**src/rtl/srio_sched_pkg.sv**
```systemverilog
// Shared definitions for the SRIO transfer scheduler: FSM encoding and default tuning constants.
package srio_sched_pkg;

  typedef enum logic [3:0] {
    IDLE      = 4'd0,
    WAIT_DATA = 4'd1,
    LOAD      = 4'd2,
    TRIG      = 4'd3,
    WAIT_BUSY = 4'd4,
    WAIT_DONE = 4'd5,
    DB_LOAD   = 4'd6,
    DB_TRIG   = 4'd7,
    DB_WAIT   = 4'd8
  } sched_state_t;

  localparam int DEF_BURST_BYTES = 256;
  localparam int DEF_DB_TIMEOUT  = 65535;
  localparam int DEF_BUSY_GUARD  = 16;
  localparam int TIMER_W         = 16;

endpackage

```
**src/rtl/srio_sched_timer.sv**
```systemverilog
// Loadable down-counter; expired is high once the count has run down to zero.
module srio_sched_timer #(
  parameter int W = 16
) (
  input  logic         clk,
  input  logic         rst_n,
  input  logic         load,
  input  logic [W-1:0] load_val,
  output logic         expired
);

  logic [W-1:0] count;

  always_ff @(posedge clk or negedge rst_n) begin
    if (!rst_n) begin
      count <= '0;
    end else if (load) begin
      count <= load_val;
    end else if (count != '0) begin
      count <= count - 1'b1;
    end
  end

  assign expired = (count == '0);

endmodule

```
**src/rtl/srio_xfer_scheduler.sv**
```systemverilog
// Chops each frame into bursts for the SRIO initiator, then rings a doorbell and
// alternates the destination buffer per frame.
module srio_xfer_scheduler
  import srio_sched_pkg::*;
#(
  parameter int BURST_BYTES = DEF_BURST_BYTES,
  parameter int DB_TIMEOUT  = DEF_DB_TIMEOUT,
  parameter int BUSY_GUARD  = DEF_BUSY_GUARD
) (
  input  logic        sys_clk,
  input  logic        sys_rst_n,
  input  logic        cfg_enable,
  input  logic [7:0]  cfg_dest_id,
  input  logic [33:0] cfg_dest_base,
  input  logic [33:0] cfg_buf_stride,
  input  logic [23:0] cfg_frame_bytes,
  input  logic [9:0]  fifo_rd_len,
  input  logic        srio_initial_busy,
  input  logic        srio_db_resp,
  output logic [7:0]  ucfg_dest_id,
  output logic [31:0] ucfg_src_start_addr,
  output logic [33:0] ucfg_dest_start_addr,
  output logic [8:0]  ucfg_byte_count,
  output logic [15:0] ucfg_db_info,
  output logic        ucfg_wr_n,
  output logic        ucfg_normal_trigger,
  output logic        ucfg_db_trigger,
  output logic        sched_busy,
  output logic [15:0] frame_cnt,
  output logic [31:0] error_conter,
  output logic [3:0]  dbg_state
);

  // Handshake: ucfg_wr_n low for one cycle loads the descriptor; the trigger
  // follows one cycle later. The initiator acknowledges by raising busy and
  // signals completion by dropping it; doorbells complete on a db_resp strobe.

  sched_state_t         state;
  logic [7:0]           dest_id_q;
  logic [33:0]          base_q;
  logic [33:0]          stride_q;
  logic [23:0]          remaining;
  logic [23:0]          offset;
  logic                 buf_sel;

  logic [8:0]           burst;
  logic                 data_ok;
  logic [33:0]          dest_calc;
  logic                 guard_miss;
  logic                 burst_end;
  logic                 db_done;
  logic                 db_timeout;
  logic                 frame_start;
  logic                 timer_load;
  logic [TIMER_W-1:0]   timer_val;
  logic                 timer_expired;

  always_comb begin
    burst       = (remaining > 24'(BURST_BYTES)) ? 9'(BURST_BYTES) : remaining[8:0];
    data_ok     = {fifo_rd_len, 3'b000} >= {4'b0000, burst};
    dest_calc   = base_q + (buf_sel ? stride_q : 34'd0) + {10'd0, offset};
    guard_miss  = (state == WAIT_BUSY) && !srio_initial_busy && timer_expired;
    burst_end   = guard_miss || ((state == WAIT_DONE) && !srio_initial_busy);
    db_done     = (state == DB_WAIT) && (srio_db_resp || timer_expired);
    db_timeout  = (state == DB_WAIT) && !srio_db_resp && timer_expired;
    frame_start = cfg_enable && ((state == IDLE) || db_done);
    timer_load  = (state == TRIG) || (state == DB_TRIG);
    timer_val   = (state == TRIG) ? TIMER_W'(BUSY_GUARD) : TIMER_W'(DB_TIMEOUT);
  end

  srio_sched_timer #(.W(TIMER_W)) u_timer (
    .clk      (sys_clk),
    .rst_n    (sys_rst_n),
    .load     (timer_load),
    .load_val (timer_val),
    .expired  (timer_expired)
  );

  always_ff @(posedge sys_clk or negedge sys_rst_n) begin
    if (!sys_rst_n) begin
      state                <= IDLE;
      dest_id_q            <= '0;
      base_q               <= '0;
      stride_q             <= '0;
      remaining            <= '0;
      offset               <= '0;
      buf_sel              <= 1'b0;
      ucfg_dest_id         <= '0;
      ucfg_src_start_addr  <= '0;
      ucfg_dest_start_addr <= '0;
      ucfg_byte_count      <= '0;
      ucfg_db_info         <= '0;
      ucfg_wr_n            <= 1'b1;
      ucfg_normal_trigger  <= 1'b0;
      ucfg_db_trigger      <= 1'b0;
      sched_busy           <= 1'b0;
      frame_cnt            <= '0;
      error_conter         <= '0;
    end else begin
      case (state)
        IDLE: begin
          if (cfg_enable) begin
            state      <= WAIT_DATA;
            sched_busy <= 1'b1;
          end
        end
        WAIT_DATA: begin
          if (!cfg_enable) begin
            state      <= IDLE;
            sched_busy <= 1'b0;
          end else if (data_ok) begin
            state                <= LOAD;
            ucfg_wr_n            <= 1'b0;
            ucfg_dest_id         <= dest_id_q;
            ucfg_src_start_addr  <= {8'd0, offset};
            ucfg_dest_start_addr <= dest_calc;
            ucfg_byte_count      <= burst;
          end
        end
        LOAD: begin
          state               <= TRIG;
          ucfg_wr_n           <= 1'b1;
          ucfg_normal_trigger <= 1'b1;
        end
        TRIG: begin
          state               <= WAIT_BUSY;
          ucfg_normal_trigger <= 1'b0;
        end
        WAIT_BUSY: begin
          if (srio_initial_busy) state <= WAIT_DONE;
        end
        DB_LOAD: begin
          state           <= DB_TRIG;
          ucfg_wr_n       <= 1'b1;
          ucfg_db_trigger <= 1'b1;
        end
        DB_TRIG: begin
          state           <= DB_WAIT;
          ucfg_db_trigger <= 1'b0;
        end
        DB_WAIT: begin
          if (db_done) begin
            frame_cnt  <= frame_cnt + 16'd1;
            buf_sel    <= ~buf_sel;
            state      <= cfg_enable ? WAIT_DATA : IDLE;
            sched_busy <= cfg_enable;
          end
        end
        default: ;
      endcase

      // A missed busy guard is treated exactly like a completed burst.
      if (burst_end) begin
        offset    <= offset + {15'd0, ucfg_byte_count};
        remaining <= remaining - {15'd0, ucfg_byte_count};
        if (!cfg_enable) begin
          state      <= IDLE;
          sched_busy <= 1'b0;
        end else if (remaining == {15'd0, ucfg_byte_count}) begin
          state        <= DB_LOAD;
          ucfg_wr_n    <= 1'b0;
          ucfg_db_info <= {buf_sel, frame_cnt[14:0]};
        end else begin
          state <= WAIT_DATA;
        end
      end

      if ((guard_miss || db_timeout) && (error_conter != '1)) begin
        error_conter <= error_conter + 32'd1;
      end

      if (frame_start) begin
        dest_id_q <= cfg_dest_id;
        base_q    <= cfg_dest_base;
        stride_q  <= cfg_buf_stride;
        remaining <= cfg_frame_bytes;
        offset    <= '0;
      end
    end
  end

  assign dbg_state = state;

endmodule

```
**config.mk**
```make
export PLATFORM = ihp-sg13g2
export DESIGN_NAME = srio_xfer_scheduler
export DESIGN_NICKNAME = d
export VERILOG_FILES = /design/src/rtl/srio_sched_pkg.sv /design/src/rtl/srio_sched_timer.sv /design/src/rtl/srio_xfer_scheduler.sv
export SDC_FILE = /design/constraint.sdc
export NUM_CORES = 1
export LEC_CHECK = 0
export BUFFER_PORTS_ARGS = -buffer_cell sg13g2_buf_2
export CAP_MARGIN = 10
export CORE_UTILIZATION = 55
export DETAILED_ROUTE_END_ITERATION = 12
export GPL_TIMING_DRIVEN = 1
export PLACE_DENSITY_LB_ADDON = 0.12
export SLEW_MARGIN = 40
export SYNTH_ARGS = -nofsm -noshare
export SYNTH_HDL_FRONTEND = slang
export SYNTH_HIERARCHICAL = 1
export SYNTH_SLANG_ARGS = --single-unit
```
**constraint.sdc**
```tcl
create_clock -name sys_clk -period 5 [get_ports sys_clk]
set_input_delay 0.5 -clock sys_clk [delete_from_list [all_inputs] [get_ports sys_clk]]
set_output_delay 0.5 -clock sys_clk [all_outputs]
set_load 0.01 [all_outputs]
```
**ihp-sg13g2_excerpts/config.mk**
```make
# From ihp-sg13g2/config.mk (excerpt)
# A value set with ?= is a default, which the design's own settings replace.
export DONT_USE_CELLS += \
sg13g2_lgcp_1 \
sg13g2_sighold \
sg13g2_slgcp_1 \
sg13g2_dfrbp_2
export IO_PLACER_V ?= Metal2
export IO_PLACER_H ?= Metal3
export CORE_MARGIN ?= 17.5
export PLACE_DENSITY ?= 0.65
export MIN_ROUTING_LAYER    ?= Metal2
export MAX_ROUTING_LAYER    ?= Metal5
```
**ihp-sg13g2_excerpts/tech.lef**
```lef
# From ihp-sg13g2/lef/sg13g2_tech.lef (excerpt)
LAYER Metal2
  TYPE ROUTING ;
  DIRECTION VERTICAL ;
  PITCH 0.48 ;
  WIDTH 0.20 ;
END Metal2
LAYER Metal3
  TYPE ROUTING ;
  DIRECTION HORIZONTAL ;
  PITCH 0.42 ;
  WIDTH 0.20 ;
END Metal3
LAYER Metal4
  TYPE ROUTING ;
  DIRECTION VERTICAL ;
  PITCH 0.48 ;
  WIDTH 0.20 ;
END Metal4
LAYER Metal5
  TYPE ROUTING ;
  DIRECTION HORIZONTAL ;
  PITCH 0.42 ;
  WIDTH 0.20 ;
END Metal5
# From ihp-sg13g2/lef/sg13g2_stdcell.lef (excerpt)
SITE CoreSite
  CLASS CORE ;
  SIZE 0.48 BY 3.78 ;
END CoreSite
```
**ihp-sg13g2_excerpts/setRC.tcl**
```tcl
# From ihp-sg13g2/setRC.tcl (excerpt)
# Resistance in kohm and capacitance in pF, per um of wire. Final timing uses extracted values instead.
set_layer_rc -layer Metal2 -resistance 2.53519E-03 -capacitance 1.69121E-04
set_layer_rc -layer Metal3 -resistance 1.54329E-03 -capacitance 1.82832E-04
set_layer_rc -layer Metal4 -resistance 6.31424E-04 -capacitance 1.66454E-04
set_layer_rc -layer Metal5 -resistance 6.84051E-04 -capacitance 8.57431E-05
set_wire_rc -signal -resistance 2.07259E-03 -capacitance 1.73072E-04
set_wire_rc -clock -resistance 2.48603E-03 -capacitance 1.44812E-04
```
**ihp-sg13g2_excerpts/cells.lib**
```liberty
/* Excerpt of the cell library that the flow read, with its values unchanged. Cells: for some kinds
   of gate, the type with the most total area after synthesis (run 1). Some cells of the worst setup
   path after layout (run 1) are included. Some of that path's arcs have their delay table, with
   only the index points near the path's slews and loads. Where several tables fit an arc's edges,
   the slowest sets its delay; tables that set no delay on this path are left out. Further tables
   are examples, with their first few index points only. Other cells, attributes and tables are
   omitted. */
/* ihp-sg13g2/lib/sg13g2_stdcell_typ_1p20V_25C.lib */
library (sg13g2_stdcell_typ_1p20V_25C) {
  delay_model : table_lookup;
  capacitive_load_unit (1,pf);
  leakage_power_unit : "1pW";
  time_unit : "1ns";
  voltage_unit : "1V";
  input_threshold_pct_fall : 50;
  input_threshold_pct_rise : 50;
  nom_temperature : 25;
  nom_voltage : 1.2;
  output_threshold_pct_fall : 50;
  output_threshold_pct_rise : 50;
  slew_lower_threshold_pct_fall : 20;
  slew_lower_threshold_pct_rise : 20;
  slew_upper_threshold_pct_fall : 80;
  slew_upper_threshold_pct_rise : 80;
  operating_conditions (sg13g2_stdcell_typ_1p20V_25C) {
    process : 1;
    temperature : 25;
    voltage : 1.2;
  }
  lu_table_template (TIMING_DELAY_7x7ds1) {
    variable_1 : input_net_transition;
    variable_2 : total_output_net_capacitance;
  }
  power_lut_template (passive_POWER_7x1ds1) {
    variable_1 : input_transition_time;
  }
  cell (sg13g2_a21oi_1) {
    area : 9.072;
    pin (Y) {
      direction : "output";
      function : "!((A1*A2)+B1)";
      timing () {
        related_pin : "B1";
        timing_sense : negative_unate;
        timing_type : combinational;
        when : "(A1 * !A2)";
        cell_rise (TIMING_DELAY_7x7ds1) {
          index_1 ("0.0966, 0.174");
          index_2 ("0.001, 0.0234, 0.039, 0.0648");
          values ( \
            "0.0714742, 0.213119, 0.303945, 0.453705", \
            "0.0880628, 0.246723, 0.338496, 0.488213" \
          );
        }
      }
    }
    pin (A1) {
      direction : "input";
      capacitance : 0.00301392;
      rise_capacitance : 0.00298592;
      fall_capacitance : 0.00304192;
    }
    pin (A2) {
      direction : "input";
      capacitance : 0.00304949;
      rise_capacitance : 0.00309582;
      fall_capacitance : 0.00300316;
    }
    pin (B1) {
      direction : "input";
      capacitance : 0.00287829;
      rise_capacitance : 0.0029488;
      fall_capacitance : 0.00280779;
    }
  }
  cell (sg13g2_and2_1) {
    area : 9.072;
    pin (X) {
      direction : "output";
      function : "(A*B)";
      timing () {
        related_pin : "A";
        timing_sense : positive_unate;
        timing_type : combinational;
        cell_rise (TIMING_DELAY_7x7ds1) {
          index_1 ("0.0966, 0.174, 0.3294");
          index_2 ("0.001, 0.0234");
          values ( \
            "0.0984872, 0.168245", \
            "0.119611, 0.190195", \
            "0.149466, 0.222967" \
          );
        }
      }
    }
    pin (A) {
      direction : "input";
      capacitance : 0.00254256;
      rise_capacitance : 0.00254437;
      fall_capacitance : 0.00254074;
    }
    pin (B) {
      direction : "input";
      capacitance : 0.00253612;
      rise_capacitance : 0.0025895;
      fall_capacitance : 0.00248274;
    }
  }
  cell (sg13g2_buf_1) {
    area : 7.2576;
    pin (X) {
      direction : "output";
      function : "A";
      timing () {
        related_pin : "A";
        timing_sense : positive_unate;
        timing_type : combinational;
        cell_rise (TIMING_DELAY_7x7ds1) {
          index_1 ("0.0966, 0.174, 0.3294");
          index_2 ("0.001, 0.0234, 0.039, 0.0648");
          values ( \
            "0.0829743, 0.149228, 0.192875, 0.26469", \
            "0.103788, 0.170779, 0.214343, 0.286279", \
            "0.132908, 0.202704, 0.246186, 0.317797" \
          );
        }
      }
    }
    pin (A) {
      direction : "input";
      capacitance : 0.00226339;
      rise_capacitance : 0.00229273;
      fall_capacitance : 0.00223405;
    }
  }
  cell (sg13g2_dfrbpq_1) {
    area : 48.9888;
    cell_leakage_power : 510.516;
    pin (Q) {
      direction : "output";
      function : "IQ";
      timing () {
        related_pin : "CLK";
        timing_sense : non_unate;
        timing_type : rising_edge;
        cell_fall (TIMING_DELAY_7x7ds1) {
          index_1 ("0.0186, 0.0966");
          index_2 ("0.001, 0.0234");
          values ( \
            "0.154285, 0.209118", \
            "0.191894, 0.246853" \
          );
        }
      }
    }
    pin (CLK) {
      direction : "input";
      capacitance : 0.00276968;
      rise_capacitance : 0.00296935;
      fall_capacitance : 0.00253673;
      internal_power () {
        rise_power (passive_POWER_7x1ds1) {
          index_1 ("0.0186, 0.0966, 0.174");
          values ( \
            "0.0110468, 0.0106605, 0.0106869" \
          );
        }
      }
    }
    pin (D) {
      direction : "input";
      capacitance : 0.00141962;
      rise_capacitance : 0.00140953;
      fall_capacitance : 0.00142972;
    }
    pin (RESET_B) {
      direction : "input";
      capacitance : 0.00508666;
      rise_capacitance : 0.00509659;
      fall_capacitance : 0.00507838;
    }
    ff (IQ,IQN) {
      clear : "RESET_B'";
      clocked_on : "CLK";
      next_state : "D";
    }
  }
  cell (sg13g2_mux2_1) {
    area : 18.144;
    cell_leakage_power : 246.339;
    pin (X) {
      direction : "output";
      function : "(!S*A0)+(S*A1)";
    }
    pin (A0) {
      direction : "input";
      capacitance : 0.00278055;
      rise_capacitance : 0.00282301;
      fall_capacitance : 0.00273808;
    }
    pin (A1) {
      direction : "input";
      capacitance : 0.00288461;
      rise_capacitance : 0.0029269;
      fall_capacitance : 0.00284232;
    }
    pin (S) {
      direction : "input";
      capacitance : 0.00505031;
      rise_capacitance : 0.00509659;
      fall_capacitance : 0.00500403;
    }
  }
  cell (sg13g2_nand3_1) {
    area : 9.072;
    pin (Y) {
      direction : "output";
      function : "!(A*B*C)";
      timing () {
        related_pin : "B";
        timing_sense : negative_unate;
        timing_type : combinational;
        cell_fall (TIMING_DELAY_7x7ds1) {
          index_1 ("0.174, 0.3294, 0.6408");
          index_2 ("0.001, 0.0234");
          values ( \
            "0.0964369, 0.254611", \
            "0.119542, 0.308527", \
            "0.151558, 0.395689" \
          );
        }
      }
    }
    pin (A) {
      direction : "input";
      capacitance : 0.00287977;
      rise_capacitance : 0.00291574;
      fall_capacitance : 0.0028438;
    }
    pin (B) {
      direction : "input";
      capacitance : 0.00300949;
      rise_capacitance : 0.00311491;
      fall_capacitance : 0.00290407;
    }
    pin (C) {
      direction : "input";
      capacitance : 0.00297917;
      rise_capacitance : 0.00310025;
      fall_capacitance : 0.00285809;
    }
  }
  cell (sg13g2_nor4_1) {
    area : 10.8864;
    pin (Y) {
      direction : "output";
      function : "!(A+B+C+D)";
      timing () {
        related_pin : "B";
        timing_sense : negative_unate;
        timing_type : combinational;
        cell_rise (TIMING_DELAY_7x7ds1) {
          index_1 ("0.0186, 0.0966");
          index_2 ("0.001, 0.0234");
          values ( \
            "0.110973, 0.377816", \
            "0.136035, 0.404107" \
          );
        }
      }
    }
    pin (A) {
      direction : "input";
      capacitance : 0.00298675;
      rise_capacitance : 0.0029524;
      fall_capacitance : 0.00302109;
    }
    pin (B) {
      direction : "input";
      capacitance : 0.003003;
      rise_capacitance : 0.00299387;
      fall_capacitance : 0.00301212;
    }
    pin (C) {
      direction : "input";
      capacitance : 0.00297233;
      rise_capacitance : 0.00298617;
      fall_capacitance : 0.00295848;
    }
    pin (D) {
      direction : "input";
      capacitance : 0.00283259;
      rise_capacitance : 0.00292446;
      fall_capacitance : 0.00274073;
    }
  }
  cell (sg13g2_o21ai_1) {
    area : 9.072;
    pin (Y) {
      direction : "output";
      function : "!((A1+A2)*B1)";
      timing () {
        related_pin : "A2";
        timing_sense : negative_unate;
        timing_type : combinational;
        cell_rise (TIMING_DELAY_7x7ds1) {
          index_1 ("0.0186, 0.0966");
          index_2 ("0.001, 0.0234, 0.039");
          values ( \
            "0.0584838, 0.216364, 0.323736", \
            "0.0878974, 0.251992, 0.359716" \
          );
        }
      }
    }
    pin (A1) {
      direction : "input";
      capacitance : 0.00337155;
      rise_capacitance : 0.00346418;
      fall_capacitance : 0.00327892;
    }
    pin (A2) {
      direction : "input";
      capacitance : 0.0033406;
      rise_capacitance : 0.00352754;
      fall_capacitance : 0.00315366;
    }
    pin (B1) {
      direction : "input";
      capacitance : 0.00320963;
      rise_capacitance : 0.00329962;
      fall_capacitance : 0.00311964;
    }
  }
  cell (sg13g2_xnor2_1) {
    area : 14.5152;
    cell_leakage_power : 194.767;
    pin (Y) {
      direction : "output";
      function : "!(A^B)";
    }
    pin (A) {
      direction : "input";
      capacitance : 0.00562179;
      rise_capacitance : 0.00565498;
      fall_capacitance : 0.0055886;
    }
    pin (B) {
      direction : "input";
      capacitance : 0.00508831;
      rise_capacitance : 0.00510961;
      fall_capacitance : 0.00506701;
    }
  }
}
```
After elaboration in Yosys (flattened, before gate mapping)
Cells that the tools add are included.

Register bits after elaboration: 288. Output and inout bits: 155.

$add $sub $neg: 7. Magnitude comparators: 2. Equal/unequal tests: 14. Multiplexer cells: 33. Bitwise operators: 1. Reductions and logical operators: 28.

Operators by type and width (count): $mux 24 (4); $mux 16 (3); $add 34x24->34 (1); $add 34x34->34 (1); $mux 34 (1); $add 32x1->32 const B (1); $ne 32x32->1 const B (1); $pmux 4 s8 (1); $add 24x9->24 (1); $eq 24x9->1 (1); $gt 24x9->1 const B (1); $mux 4 (6); $sub 24x9->24 (1); $add 16x1->16 const B (1); $eq 4x3->1 const B (4); $logic_not 16->1 (1); $reduce_bool 16->1 (1); $sub 16x1->16 const B (1); $ge 13x9->1 (1); $mux 1 (11); $mux 9 (1); $ne 3x3->1 const B (3); $reduce_bool 9->1 (1); $eq 4x2->1 const B (2); other kinds (16) (35).

Longest topological paths before layout
Gate-level depths: netlist (run 1).

Depth in word-level cells: 9. Gate-level depth with buffers: 18.

Hierarchy
Netlist (run 1), hierarchy kept.

Modules (own cells, without submodules): srio_xfer_scheduler (instances 1, cells an instance 1907, area an instance 30742.1 sq um); srio_sched_timer (instances 1, cells an instance 107, area an instance 1638.4 sq um).

Worst setup path after synthesis (run 1)
Ideal clock, no wire load.

Path type: register to register. Start point: register u_timer.count[0]. End point: register frame_cnt[15]. Setup time: 0.123 ns. Arrival: 2.427 ns. Required time: 4.877 ns. Slack: 2.450 ns. Cell stages (with the launch flop): 19. Clock period less this slack: 2.550 ns. Cell sequence: dfrbpq_1 -> nor4_2 -> nand3_1 -> nor2_1 -> nor2_1 -> nor4_2 -> buf_4 -> nand3_1 -> nor2_2 -> nand3_1 -> nor2_2 -> and2_1 -> buf_2 -> and3_1 -> buf_2 -> nand3_1 -> nor2_2 -> nand4_1 -> xnor2_1.

Longest elaborated chain between the ends: 4.

Ends and longest elaborated chain: start, declared (line srio_sched_timer.sv:12) `logic [W-1:0] count;`; start signal, assigned (line srio_sched_timer.sv:18) `count <= load_val;`; start signal, assigned (line srio_sched_timer.sv:20) `count <= count - 1'b1;`; $logic_not 16->1 (line srio_sched_timer.sv:24) `assign expired = (count == '0);`; via timer_expired (line srio_xfer_scheduler.sv:56) `logic timer_expired;`; $logic_or 1x1->1 (line srio_xfer_scheduler.sv:64) `db_done = (state == DB_WAIT) && (srio_db_resp || timer_expired);`; $logic_and 1x1->1 (line srio_xfer_scheduler.sv:64); $reduce_and 2->1 (no source line); end signal, assigned (line srio_xfer_scheduler.sv:143) `frame_cnt <= frame_cnt + 16'd1;`; end, declared (line srio_xfer_scheduler.sv:29) `output logic [15:0] frame_cnt,`.

The timed path passes the listed nets, and every way through them passes these cells. A chain may end at the register's enable or synchronous reset.

Worst setup path after layout (run 1)
Start point: register remaining[17]. End point: register ucfg_src_start_addr[14].

Longest elaborated chain between the ends: 4.

Ends and longest elaborated chain: start, declared (line srio_xfer_scheduler.sv:42) `logic [23:0] remaining;`; start signal, assigned (line srio_xfer_scheduler.sv:155) `remaining <= remaining - {15'd0, ucfg_byte_count};`; start signal, assigned (line srio_xfer_scheduler.sv:176) `remaining <= cfg_frame_bytes;`; $gt 24x9->1 (line srio_xfer_scheduler.sv:59) `burst = (remaining > 24'(BURST_BYTES)) ? 9'(BURST_BYTES) : remaining[8:0];`; $mux 9 (line srio_xfer_scheduler.sv:59); $ge 13x9->1 (line srio_xfer_scheduler.sv:60) `data_ok = {fifo_rd_len, 3'b000} >= {4'b0000, burst};`; $reduce_and 3->1 (no source line); end signal, assigned (line srio_xfer_scheduler.sv:115) `ucfg_src_start_addr <= {8'd0, offset};`; end, declared (line srio_xfer_scheduler.sv:21) `output logic [31:0] ucfg_src_start_addr,`.

No other way between the ends.

Use of the excerpt's cells after synthesis (run 1)
Instances and area: dfrbpq_1 (count 288, area of all instances 14108.8 sq um); mux2_1 (count 114, area of all instances 2068.4 sq um); xnor2_1 (count 132, area of all instances 1916.0 sq um); o21ai_1 (count 184, area of all instances 1669.2 sq um); buf_1 (count 123, area of all instances 892.7 sq um); a21oi_1 (count 94, area of all instances 852.8 sq um); nand3_1 (count 53, area of all instances 480.8 sq um); and2_1 (count 35, area of all instances 317.5 sq um); nor4_1 (count 28, area of all instances 304.8 sq um); types not in the excerpt (34) (count 963, area of all instances 9769.4 sq um); total (count 2014, area of all instances 32380.5 sq um).

Cell delays on the worst setup path of the routed design (run 1)
Loads are pin plus wire capacitance. Wire resistance can move a delay away from a plain table lookup.

Path type: register to register. Clock arrival at the launching flip-flop: 0.3057 ns.

Arcs: dfrbpq_1 (arc CLK -> Q, edges rise -> fall, input wire delay 0.0000 ns, slew at the input 0.0248 ns, fanout 4, output load 0.0169 pF, cell delay 0.1962 ns, arrival at the output 0.5018 ns); nor4_1 (arc B -> Y, edges fall -> rise, input wire delay 0.0001 ns, slew at the input 0.0598 ns, fanout 3, output load 0.0135 pF, cell delay 0.2731 ns, arrival at the output 0.7750 ns); and2_1 (arc A -> X, edges rise -> rise, input wire delay 0.0002 ns, slew at the input 0.2745 ns, fanout 4, output load 0.0212 pF, cell delay 0.2040 ns, arrival at the output 0.9793 ns); nand2_1 (arc B -> Y, edges rise -> fall, input wire delay 0.0004 ns, slew at the input 0.0996 ns, fanout 3, output load 0.0122 pF, cell delay 0.1132 ns, arrival at the output 1.0929 ns); a21oi_1 (arc B1 -> Y, edges fall -> rise, input wire delay 0.0002 ns, slew at the input 0.1114 ns, fanout 7, output load 0.0291 pF, cell delay 0.2526 ns, arrival at the output 1.3456 ns); nand3_1 (arc B -> Y, edges rise -> fall, input wire delay 0.0001 ns, slew at the input 0.2612 ns, fanout 1, output load 0.0044 pF, cell delay 0.1364 ns, arrival at the output 1.4821 ns); o21ai_1 (arc A2 -> Y, edges fall -> rise, input wire delay 0.0000 ns, slew at the input 0.0896 ns, fanout 2, output load 0.0093 pF, cell delay 0.1458 ns, arrival at the output 1.6279 ns); a221oi_1 (arc B2 -> Y, edges rise -> fall, input wire delay 0.0001 ns, slew at the input 0.1290 ns, fanout 1, output load 0.0034 pF, cell delay 0.1003 ns, arrival at the output 1.7282 ns); a21oi_1 (arc A2 -> Y, edges fall -> rise, input wire delay 0.0000 ns, slew at the input 0.0742 ns, fanout 3, output load 0.0117 pF, cell delay 0.1393 ns, arrival at the output 1.8675 ns); nand2b_1 (arc A_N -> Y, edges rise -> rise, input wire delay 0.0001 ns, slew at the input 0.1256 ns, fanout 7, output load 0.0423 pF, cell delay 0.2122 ns, arrival at the output 2.0798 ns); buf_1 (arc A -> X, edges rise -> rise, input wire delay 0.0005 ns, slew at the input 0.1815 ns, fanout 6, output load 0.0241 pF, cell delay 0.1742 ns, arrival at the output 2.2545 ns); buf_1 (arc A -> X, edges rise -> rise, input wire delay 0.0002 ns, slew at the input 0.1053 ns, fanout 7, output load 0.0356 pF, cell delay 0.1856 ns, arrival at the output 2.4403 ns); buf_1 (arc A -> X, edges rise -> rise, input wire delay 0.0002 ns, slew at the input 0.1508 ns, fanout 6, output load 0.0294 pF, cell delay 0.1807 ns, arrival at the output 2.6213 ns); buf_1 (arc A -> X, edges rise -> rise, input wire delay 0.0008 ns, slew at the input 0.1264 ns, fanout 8, output load 0.0417 pF, cell delay 0.2081 ns, arrival at the output 2.8302 ns); buf_1 (arc A -> X, edges rise -> rise, input wire delay 0.0009 ns, slew at the input 0.1752 ns, fanout 8, output load 0.0384 pF, cell delay 0.2124 ns, arrival at the output 3.0436 ns); nand2_1 (arc B -> Y, edges rise -> fall, input wire delay 0.0005 ns, slew at the input 0.1620 ns, fanout 1, output load 0.0047 pF, cell delay 0.0914 ns, arrival at the output 3.1355 ns); o21ai_1 (arc B1 -> Y, edges fall -> rise, input wire delay 0.0000 ns, slew at the input 0.0538 ns, fanout 1, output load 0.0028 pF, cell delay 0.0440 ns, arrival at the output 3.1795 ns).

Arrival: 3.1796 ns. Required time: 5.1723 ns. Slack: 1.9928 ns.

==> metrics.md, run 1 <==
| Metric | Value |
|---|---|
| Final instance area | 35400 sq um |
| Total power | 5.37 mW |
| Main area contributors after synthesis | dfrbpq_1 44%, mux2_1 6.4%, xnor2_1 5.9%, o21ai_1 5.2%, nand2_1 4.9% |
| Synthesized area | 32400 sq um |
| DRC Markers | 0 |
| Post-layout min period | 3.01 ns |
| Setup Skew | around 0.013 ns |
| Final core utilization | a little over 60% |
| # H-tree levels | 3 |
| Port Buffers | 261 |
| Seq/Total Area, Yosys | 43.6% |
| Core Area | 57600 sq um |
| Count leader, synth | dfrbpq_1 |
| CP arrival | ~3.2 ns |
| Clk pwr share | a little under two fifths |
| CP most frequent cell | buf_1 |
| Status | completed |
| Drt total wl | 64400 um |
| CP required | roughly 5.2 ns |
| Startpoint class of the critical path | register |
| Final worst-path cycle share | roughly 60% |
| Area after DPL | 33300 sq um |
| Grt ovf | 0 |
| # clock sinks | roughly 290 |
| Internal power | 4.52 mW |
| Slew @ Worst Pin | 0.589 ns |
| Initial drt markers | 906 |
| Vias in the first global route | 14600 |
| Row count | 63 |
| Highest-delay cell along the critical path | nor4_1 |
| Most common library cells after synthesis | 288 x dfrbpq_1, 217 x nand2_1, 184 x o21ai_1 |
| CTS Buffer Depth | 3 |
| Syn Inst Count | 2014 |
| Sw frac | 15.7% |
| Power Dens Cells | 152 nW/um^2 |
| Clk pin slew, worst setup/hold paths | 0.02 ns |
| Critical Path Start | remaining[17]$_DFFE_PN0P_ |
| Hold crit path type | register to register |
| # diodes | 0 |
| Post-synth top area cell | dfrbpq_1 |
| HP Start | ucfg_dest_start_addr[12]$_DFFE_PN0P_ |
| Num CTS Buffers | 45 |
| Remaining antenna violation count | 0 |
| Setup violators final | 0 |
| Worst r2r src | remaining[17]$_DFFE_PN0P_ |
| Worst-Skew Late Latency | roughly 0.31 ns |
| IO Pins | 270 |
| Setup TNS | 0 ns |
| Buffers and inverters on the worst path | 5 |
| Metal2 wire length | between 30000 and 40000 um |
| Hold-fix buffers, CTS | 0 |
| CTS root buf | buf_8 |
| Final nets | 2365 |
| Fin worst setup slack | 1.99 ns |
| Pins over their fanout limit | 0 |
| P_sw | 0.846 mW |
| Area share of the largest cell type after synthesis | 43.6% |
| Cts repair resizes | 0 |
| Slowest stage delay, CP | 0.27 ns |
| Non-filler cells, final | 2252 |
| Drt first pass iters | 5 |
| Fin. Hold Viols | 0 |
| Initial antenna violation count | 0 |
| DP Worst Slack | 1.98 ns |
| Maximum fanout along the worst path | 8 |
| Routability-driven placement congestion ratio | approximately 0.56 |
| WHS | 0.280 ns |
| Total number of vias | 14300 |
| Total GRT Usage | between 10% and 20% |
| CP Capture Type | register |
| Metal4 WL | 1770 um |
| Critical path's top delay family | simple AND/OR/NAND/NOR gates |
| Fillers | 2965 |
| Die Y-Extent | 278 um |
| Setup Crit Path Kind | register to register |
| Initial Util | approximately 56% |
| DP Wirelength | between 50000 and 60000 um |
| IR drop worst, VDD | around 11 mV |
| Ys Warns | 4 |
| Die width | 278 um |
| Reg power frac | around three fifths |
| Logic pwr share | ~4.2% |
| First-pass GRT wire length | 99300 um |
| Share of layout cells above drive strength 1 | 15.6% |
| Synth unique cells | 43 |
| Post-synthesis register bit count | 288 |
| Slew margin rel. | 76.5% |
| Synth-to-layout area growth | 9.19% |
| Synth Flop Type | dfrbpq_1 |
| Avg WL per Cell | roughly 29 um |
| Maxcap violations | 0 |
| Largest net degree at the start of global routing | 9 |
| Via density | 6.37 |
| Die ar. | roughly 77000 sq um |
| Maximum clock rate | 333 MHz |
| RSZ-0062 raised after global routing | no |
| Placed cells | 2203 |
| CP cell instances | nor4_1 > and2_1 > nand2_1 > a21oi_1 > nand3_1 > o21ai_1 > a221oi_1 > a21oi_1 > nand2b_1 > buf_1 > buf_1 > buf_1 > buf_1 > buf_1 > nand2_1 > o21ai_1 |
| Post-CTS setup buffer count | 0 |
| TritonCTS clock tree | built |
| WL Metal3 | 29600 um |
| Leakage power | 1610 nW |
| Average size of a mapped cell | 16.1 sq um |
| # Taps | 0 |
| Final Max Tran Viols | 0 |
state kept, by name, indices dropped and copies added (netlist names), 4 cells and up:
register and count:
base_q 34, dbg_state 4, dest_id_q 8, error_conter 32, frame_cnt 16, offset 24, remaining 24, stride_q 34
u_timer/count 16, ucfg_byte_count 9, ucfg_db_info 16, ucfg_dest_id 8, ucfg_dest_start_addr 34, ucfg_src_start_addr 24
kinds of logic after synthesis:
kind of cell | Yosys count | synth area share (%)
buf+inv | 286 | 8.80
mux | 116 | 6.51
flops | 288 | 43.6
compound gates | 367 | 11.3
simple gates | 747 | 20.4
xor+xnor | 208 | 9.32
other cells | 2 | 0.0448
worst paths after layout:
path | end | slack (ns) | cells past startpoint
worst max-delay path | ucfg_src_start_addr[14]$_DFFE_PN0P_ | 1.99 | 16
worst min-delay path | ucfg_dest_start_addr[12]$_DFFE_PN0P_ | 0.28 | 2
worst max register to register | ucfg_src_start_addr[14]$_DFFE_PN0P_ | 1.99 | 16
worst min register to register | ucfg_dest_start_addr[12]$_DFFE_PN0P_ | 0.28 | 2
max in group asynchronous | offset[15]$_DFFE_PN0P_ | 3.31 | 6
min in group asynchronous | ucfg_dest_start_addr[26]$_DFFE_PN0P_ | 0.43 | 1
final cells by class:
type,instances,area (sq um),share of cell area (%)
clock buffer,49,2030,5.73
inverter,67,365,1.03
multi-input combinational,1438,15400,43.6
sequential,288,14100,39.9
tie,9,65.3,0.185
timing repair buffer,401,3380,9.57
cells in the final DEF (no fill, tap or decap), types with 7 or more instances in the layout:
cell type and count:
buf_1 140, xnor2_1 132, and4_1 8, nand2b_1 31, buf_8 9, nor3_2 7
inv_1 67, nor3_1 48, dfrbpq_1 288, mux2_1 114, tielo 8, buf_2 261
and3_1 23, or4_1 7, buf_16 40, nand3b_1 14, o21ai_1 184, a22oi_1 30
a21o_1 25, nand3_1 53, nor2_1 158, or3_1 14, nor2_2 8, nand4_1 26
nor4_1 28, or2_1 30, a21oi_1 94, and2_1 35, nand2_1 217, a221oi_1 27
nor2b_1 22, xor2_1 76, nand2_2 8
worst register-to-register path: cells and delay by family, from the launching register on:
kind,cells,stage delay [ns]
buf+inv,5,0.96
flops,1,0.20
compound gates,5,0.68
simple gates,6,1.02
power by group through the flow:
stage | sequential [mW] | clock (mW) | combinational, mW
2_1_floorplan | 3.17 | 0 | 0.162
3_3_place_gp | 3.19 | 0 | 0.222
3_5_place_dp | 3.19 | 0 | 0.226
4_1_cts | 3.17 | 1.99 | 0.228
5_1_grt | 3.17 | 2.08 | 0.252
6_report | 3.17 | 1.98 | 0.228
routing by layer:
| metal | track usage, % | vias up | part of all wire, % |
|---|---|---|---|
| Metal1 | - | 7447 | - |
| Metal2 | 25.6 | 6546 | 51 |
| Metal3 | 17.8 | 341 | 46 |
| Metal4 | 0.162 | 0 | 2.8 |
| Metal5 | 0 | - | 0 |
No activity file was read; power rests on OpenSTA's default activity.
==> run 2, diff against run 1 <==
--- a/config.mk
+++ b/config.mk
@@ -5,9 +5,10 @@
 export SDC_FILE = /design/constraint.sdc
 export NUM_CORES = 1
 export LEC_CHECK = 0
+export ABC_AREA = 1
 export BUFFER_PORTS_ARGS = -buffer_cell sg13g2_buf_2
 export CAP_MARGIN = 10
-export CORE_UTILIZATION = 55
+export CORE_UTILIZATION = 52
 export DETAILED_ROUTE_END_ITERATION = 12
 export GPL_TIMING_DRIVEN = 1
 export PLACE_DENSITY_LB_ADDON = 0.12
==> constraint.sdc (replaced) <==
create_clock -name sys_clk -period 2.5 [get_ports sys_clk]
set_input_delay 0.25 -clock sys_clk [delete_from_list [all_inputs] [get_ports sys_clk]]
set_output_delay 0.25 -clock sys_clk [all_outputs]
set_load 0.01 [all_outputs]
==> metrics.md, run 2 <==
| Metric | Value |
|---|---|
| Slowest stage delay, CP | 0.22 ns (-0.05 ns) |
| Die Y-Extent | 266 um (-4.4%) |
| CP arrival | 3.00 ns (-0.18 ns) |
| Port Buffers | 261 (unchanged) |
| Ys Warns | 4 (unchanged) |
| Area share of the largest cell type after synthesis | 51.0% (+7.5 points) |
| Row count | 60 (-4.8%) |
| WL Metal3 | 26000 um (-12%) |
| Biggest regs | base_q: 34 flops, stride_q: 34 flops, ucfg_dest_start_addr: 34 flops |
| HP Start | cfg_dest_base[24] |
| RSZ-0062 raised after global routing | yes |
| Final core utilization | 69.8% (+8.4 points) |
| Hold crit path type | input port to register |
| Clk pin slew, worst setup/hold paths | 0.03 ns (about the same) |
| Synth-to-layout area growth | 31.6% |
| Initial antenna violation count | 0 (unchanged) |
| First-pass GRT wire length | 93200 um (-6.1%) |
| Synth unique cells | 37 (-14%) |
| Final Max Tran Viols | 0 (unchanged) |
| Reg2Reg Capture Point | ucfg_dest_start_addr[33]$_DFFE_PN0P_ |
| Maxcap violations | 0 (unchanged) |
| Die ar. | 70500 sq um (-8.5%) |
| P_sw | 5.26 mW (+520%) |
| Syn Inst Count | 1739 (-14%) |
| DP Wirelength | 46000 um (-10%) |
| Die width | 266 um (-4.4%) |
| Maximum fanout along the worst path | 6 (-2) |
| Leakage power | 1250 nW (-22%) |
| Worst-Skew Late Latency | 0.31 ns (about the same) |
| Area after DPL | 32100 sq um (-3.7%) |
| Worst r2r src | buf_sel$_DFFE_PN0P_ |
| CP required | 2.69 ns (-2.48 ns) |
| Final worst-path cycle share | 113% (+52 points) |
| Reg power frac | 46.3% (-13 points) |
| Final nets | 2596 (+9.8%) |
| Sw frac | 27.5% (+12 points) |
| Total number of vias | 13600 (-5.2%) |
| Power Dens Cells | 526 nW/um^2 (+250%) |
| Xor/xnor share of the synthesized area | 7.40% (-1.9 points) |
| Synthesized area | 27600 sq um (-15%) |
| Main area contributors after synthesis | dfrbpq_1 51%, nand2_1 7.0%, mux2_1 5.4%, xnor2_1 4.8%, o21ai_1 4.7% |
| Most frequent cells in the layout | 413 x buf_1, 304 x buf_2, 280 x dfrbpq_1, 219 x nand2_1, 175 x inv_1 |
| Share of layout cells above drive strength 1 | 23.6% (+8.0 points) |
| Setup Skew | 0.00842 ns (-0.00458 ns) |
| Initial Util | 53.0% (-3.2 points) |
| Via density | 5.47 (-14%) |
| Drt total wl | 60700 um (-5.8%) |
| Post-synthesis mux area share | 5.38% (-1.1 points) |
| DRC Markers | 0 (unchanged) |
| # Taps | 0 (unchanged) |
| Synth Flop Type | dfrbpq_1 |
| Metal4 WL | 1740 um (-1.7%) |
| Startpoint class of the critical path | register |
| Hold-fix buffers, CTS | 0 (unchanged) |
| Average size of a mapped cell | 15.9 sq um (-1.1%) |
| Failing checks | setup timing |
| Buffers and inverters on the worst path | 4 (-1) |
| CP most frequent cell | nand2_2 |
| Post-synthesis register bit count | 288 (unchanged) |
| Fin. Hold Viols | 0 (unchanged) |
| Count leader, synth | dfrbpq_1 |
| Internal power | 13.9 mW (+210%) |
| Setup violators final | 48 (+48) |
| Final instance area | 36400 sq um (+2.9%) |
| Slew margin rel. | 87.8% (+11 points) |
| CTS Buffer Depth | 3 (unchanged) |
| CTS root buf | buf_8 |
| FF-to-FF path depth | 42 (+26) |
| Main combinational cell family by area after synthesis | simple AND/OR/NAND/NOR gates |
| Routability-driven placement congestion ratio | 0.562 (+0.97%) |
| Setup Crit Path Kind | register to register |
| Simple-gate share of the synthesized area | 20.3% (-0.11 points) |
| WP depth | 42 (+26) |
| Post-layout min period | 2.82 ns (-0.192 ns) |
| Critical path's top delay family | simple AND/OR/NAND/NOR gates |
| R2R Setup Slk | -0.32 ns (-2.31 ns) |
| Initial drt markers | 735 (-19%) |
| IO Pins | 270 (unchanged) |
| Hold endpoint | base_q[24]$_DFFE_PN0P_ |
| Largest net degree at the start of global routing | 9 (unchanged) |
| Setup TNS | -8.82 ns (-8.82 ns) |
| Seq/Total Area, Yosys | 51.0% (+7.5 points) |
| Core Area | 52100 sq um (-9.5%) |
| Total GRT Usage | 11.0% (+0.28 points) |
| Compound-Gate Fraction of Synth Area | 9.74% (-1.6 points) |
| Vias in the first global route | 14100 (-3.2%) |
| Commonest non-fill, non-tap cell in the layout | buf_1 |
| TritonCTS clock tree | built |
| Metal2 wire length | 32900 um (-0.29%) |
| Post-synth top area cell | dfrbpq_1 |
| # diodes | 0 (unchanged) |
| Avg WL per Cell | 24.4 um (-15%) |
| WHS | 0.132 ns (-0.148 ns) |
| Clk pwr share | 20.5% (-16 points) |
| CP Capture Type | register |
| Num CTS Buffers | 45 (unchanged) |
| Status | finished with violations |
| Most common library cells after synthesis | 288 x dfrbpq_1, 265 x nand2_1, 189 x inv_1 |
| Remaining antenna violation count | 0 (unchanged) |
| # clock sinks | 288 (unchanged) |
| Slew @ Worst Pin | 0.307 ns (-0.283 ns) |
| Logic pwr share | 33.2% (+29 points) |
| Fin worst setup slack | -0.315 ns (-2.31 ns) |
| Hold Path Cell Cnt | 3 (+1) |
| IR drop worst, VDD | 10.2 mV (-5.8%) |
| # H-tree levels | 3 (unchanged) |
| Grt ovf | 0 (unchanged) |
| Drt first pass iters | 4 (-1) |
| Maximum clock rate | 355 MHz (+6.8%) |
| Highest-delay cell along the critical path | dfrbpq_2 |
| Pins over their fanout limit | 0 (unchanged) |
run 2: cell count changes in the layout (fill, tap and decap cells not counted), sizes merged, moves of 28 or more:
| cell | change |
|---|---|
| o21ai | -42 |
| inv | +127 |
| xnor2 | -41 |
| nand2 | +82 |
| mux2 | -34 |
| and2 | -28 |
| buf | +351 |
| or2 | -32 |
run 2: cell families after synthesis:
| group | Yosys count |
|---|---|
| xor gates and xnor gates | 141 |
| other | 2 |
| DFF | 288 |
| buffers and inverters | 258 |
| AOI/OAI and AO/OA | 283 |
| muxes | 82 |
| and+or+nand+nor | 685 |
run 2: cell type report:
type | count | area (sq um)
multi-input combinational | 1191 | 12300
tie | 9 | 65.3
sequential | 288 | 14100
timing repair buffer | 752 | 6710
clock buffer | 49 | 2030
inverter | 194 | 1140
fill | 2452 | 15800
run 2: metrics by stage:
stage / setup slack [ns] / power, mW / cells
2_1_floorplan: -0.249 / 12.7 / 1746
3_3_place_gp: -0.102 / 14.6 / 2257
3_5_place_dp: -0.205 / 14.7 / 2257
4_1_cts: -0.104 / 18.9 / 2476
5_1_grt: -0.551 / 20.2 / 2483
6_report: -0.315 / 19.1 / 2483
run 2: how the worst max path moves through the flow:
stage	slack, ns	endpoint	start
after CTS	-0.10	ucfg_dest_start_addr[33]$_DFFE_PN0P_	buf_sel$_DFFE_PN0P_
after detailed placement	-0.20	ucfg_dest_start_addr[29]$_DFFE_PN0P_	buf_sel$_DFFE_PN0P_
after floorplan	-0.25	offset[23]$_DFFE_PN0P_	u_timer/count[1]$_DFFE_PN0P_
final	-0.32	ucfg_dest_start_addr[33]$_DFFE_PN0P_	buf_sel$_DFFE_PN0P_
after global routing	-0.55	ucfg_dest_start_addr[32]$_DFFE_PN0P_	buf_sel$_DFFE_PN0P_
after global placement	-0.10	ucfg_dest_start_addr[33]$_DFFE_PN0P_	buf_sel$_DFFE_PN0P_
run 2: timing repair:
item / 4_1_cts / 5_1_grt
setup buffers: 172 / 57
setup endpoints to repair: 67 / 204
resized for setup: 44 / 144
pin swaps: 30 / 65
gates cloned: 0 / 0
run 2: power by group through the flow:
stage	clock [mW]	combinational [mW]	sequential [mW]
final	3.92	6.37	8.87
after global routing	4.11	7.12	8.99
after CTS	3.94	6.08	8.86
after detailed placement	0	5.81	8.90
after global placement	0	5.69	8.88
after floorplan	0	3.92	8.79
run 2: routing by layer:
metal	vias to the layer above	part of all wire, %	global-route usage, %
Metal1	7303	-	-
Metal2	6018	54	27.3
Metal3	265	43	17.3
Metal4	2	2.9	0.396
Metal5	-	0.0049	0
run 2: worst register-to-register path, delay by kind of cell (launching register included):
family / cells / stage delay, ns
buffers and inverters: 4 / 0.33
flip-flops: 1 / 0.22
AO/OA/AOI/OAI: 1 / 0.12
AND/OR/NAND/NOR: 37 / 2.03
==> run 3, diff against run 2 <==
--- a/config.mk
+++ b/config.mk
@@ -6,7 +6,7 @@
 export NUM_CORES = 1
 export LEC_CHECK = 0
 export ABC_AREA = 1
-export BUFFER_PORTS_ARGS = -buffer_cell sg13g2_buf_2
+export BUFFER_PORTS_ARGS = -buffer_cell sg13g2_buf_4
 export CAP_MARGIN = 10
 export CORE_UTILIZATION = 52
 export DETAILED_ROUTE_END_ITERATION = 12
==> metrics.md, run 3 (synthesized netlist as in run 2, its figures left out) <==
| Metric | Value |
|---|---|
| DP Wirelength | 46400 um (+0.86%) |
| Largest net degree at the start of global routing | 9 (unchanged) |
| Maximum fanout along the worst path | 2 (-4) |
| Num CTS Buffers | 45 (unchanged) |
| Fillers | 2229 (-9.1%) |
| Leakage power | 1190 nW (-5.3%) |
| Die Y-Extent | 266 um (unchanged) |
| Remaining antenna violation count | 0 (unchanged) |
| # clock sinks | 288 (unchanged) |
| Grt ovf | 0 (unchanged) |
| Routability-driven placement congestion ratio | 0.563 (+0.16%) |
| Port Buffers | 261 (unchanged) |
| Clk pin slew, worst setup/hold paths | 0.03 ns (about the same) |
| Initial antenna violation count | 0 (unchanged) |
| RSZ-0062 raised after global routing | yes |
| Setup violators final | 47 (-2.1%) |
| Reg power frac | 44.9% (-1.4 points) |
| Total power | 19.8 mW (+3.4%) |
| Avg WL per Cell | 25.3 um (+3.4%) |
| Internal power | 14.4 mW (+3.4%) |
| Failing checks | setup timing |
| Setup Skew | 0.00821 ns (-0.000208 ns) |
| Logic pwr share | 35.2% (+2.0 points) |
| IO Pins | 270 (unchanged) |
| Core Area | 52100 sq um (unchanged) |
| Slowest stage delay, CP | 0.18 ns (-0.04 ns) |
| CP arrival | 3.10 ns (+0.10 ns) |
| Maxcap violations | 0 (unchanged) |
| Power Dens Cells | 513 nW/um^2 (-2.5%) |
| Row count | 60 (unchanged) |
| Final nets | 2657 (+2.3%) |
| Most frequent cells in the layout | 449 x buf_1, 282 x dfrbpq_1, 274 x buf_4, 221 x nand2_1, 179 x inv_1 |
| Biggest regs | base_q: 34 flops, stride_q: 34 flops, ucfg_dest_start_addr: 34 flops |
| Final Max Tran Viols | 0 (unchanged) |
| Seq. cell area | 14100 sq um (about the same) |
| CTS root buf | buf_8 |
| Final worst-path cycle share | 117% (+4.2 points) |
| Clk pwr share | 19.9% (-0.6 points) |
| Setup Crit Path Kind | register to register |
| CP required | 2.68 ns (about the same) |
| WHS | 0.127 ns (-0.00546 ns) |
| Commonest non-fill, non-tap cell in the layout | buf_1 |
| Pins over their fanout limit | 0 (unchanged) |
| First-pass GRT wire length | 96400 um (+3.4%) |
| Initial Util | 53.0% (unchanged) |
| Worst-Skew Late Latency | 0.31 ns (about the same) |
| Slew margin rel. | 86.3% (-1.5 points) |
| CP Capture Type | register |
| Placed cells | 2250 (-0.31%) |
| Post-layout min period | 2.92 ns (+0.104 ns) |
| CTS Buffer Depth | 3 (unchanged) |
| Initial drt markers | 862 (+17%) |
| Startpoint class of the critical path | register |
| # H-tree levels | 3 (unchanged) |
| Vias in the first global route | 14400 (+1.9%) |
| Share of layout cells above drive strength 1 | 23.7% (+0.063 points) |
| DP Worst Slack | -0.214 ns (-0.00897 ns) |
| Hold crit path type | input port to register |
| Total GRT Usage | 11.4% (+0.43 points) |
| Sw frac | 27.5% (about the same) |
| # Taps | 0 (unchanged) |
| Via density | 5.66 (+3.4%) |
| Buffers and inverters on the worst path | 16 (+12) |
| Status | finished with violations |
| Critical path's top delay family | simple AND/OR/NAND/NOR gates |
| Total number of vias | 14400 (+5.9%) |
| # diodes | 0 (unchanged) |
| Synth-to-layout area growth | 39.6% |
| Die ar. | 70500 sq um (unchanged) |
| Slew @ Worst Pin | 0.344 ns (+0.0376 ns) |
| Highest-delay cell along the critical path | dfrbpq_1 |
| IR drop worst, VDD | 10.9 mV (+6.5%) |
| Fin. Hold Viols | 0 (unchanged) |
| Area occupied by multi-input gates | 12300 sq um (-0.13%) |
| Die width | 266 um (unchanged) |
| CP most frequent cell | buf_1 |
| Non-filler cells, final | 2544 (+2.5%) |
| Fin worst setup slack | -0.419 ns (-0.104 ns) |
| DRC Markers | 0 (unchanged) |
| TritonCTS clock tree | built |
| Drt first pass iters | 5 (+1) |
| P_sw | 5.45 mW (+3.5%) |
| Maximum clock rate | 343 MHz (-3.6%) |
| Drt total wl | 64300 um (+5.9%) |
run 3: changes by cell type in the layout (fill, tap and decap cells not counted), moves of 3 or more:
cell	before	now
buf_4	7	274
buf_2	304	41
buf_1	413	449
buf_8	28	49
inv_1	175	179
a21oi_1	92	95
a21oi_2	22	19
inv_4	7	4
run 3: worst reg2reg max path, delay by kind of cell, from the launching register on:
kind                   cells  stage delay [ns]
AND/OR/NAND/NOR           13             1.37
buffers and inverters     16             1.13
flip-flops                 1             0.18
XOR/XNOR                   1             0.12
run 3: path summary, 6_finish.rpt:
kind | startpoint | end | slack, ns | cells past startpoint
min in group asynchronous | sys_rst_n | ucfg_db_info[15]$_DFFE_PN0P_ | 0.19 | 1
max in group asynchronous | sys_rst_n | ucfg_byte_count[3]$_DFFE_PN0P_ | 1.50 | 4
max | error_conter[2]$_DFFE_PN0P_ | error_conter[20]$_DFFE_PN0P_ | -0.42 | 30
min reg2reg | ucfg_dest_start_addr[9]$_DFFE_PN0P_ | ucfg_dest_start_addr[9]$_DFFE_PN0P_ | 0.29 | 2
max reg2reg | error_conter[2]$_DFFE_PN0P_ | error_conter[20]$_DFFE_PN0P_ | -0.42 | 30
min | cfg_dest_base[27] | base_q[27]$_DFFE_PN0P_ | 0.13 | 3
run 3: cell type report:
class / instances / area share [%]
timing repair buffer: 813 / 23.2
tie: 9 / 0.169
sequential: 288 / 36.6
clock buffer: 49 / 5.25
inverter: 194 / 2.90
multi-input combinational: 1191 / 31.9
run 3: power by group through the flow:
stage	Sequential, mW	Clock [mW]	Combinational, mW
floorplan	8.79	0	3.92
global placement	8.89	0	5.96
detailed placement	8.92	0	6.12
CTS	8.89	3.95	6.48
global route	9.01	4.12	7.68
finish	8.89	3.95	6.97
run 3: repair_timing:
item	CTS	global route
pin swaps	33	67
resized for setup	43	180
hold buffers	0	0
setup endpoints to repair	85	254
setup buffers	241	85
run 3: metal layers:
metal	vias up	GRT usage, %	routed length, um
Metal2	6529	29.2	34900
Metal1	7424	-	-
Metal4	4	0.603	3030
Metal5	-	0	24
Metal3	436	17.1	26300
run 3: stage by stage:
step                TNS [ns]  util (%)  cell area [sq um]
global route          -32.73      74.0              38600
detailed placement     -4.63      64.4              33600
floorplan              -1.01         -              27800
global placement      -0.596      64.4              33600
CTS                    -1.03      71.9              37500
finish                -12.19      74.0              38600
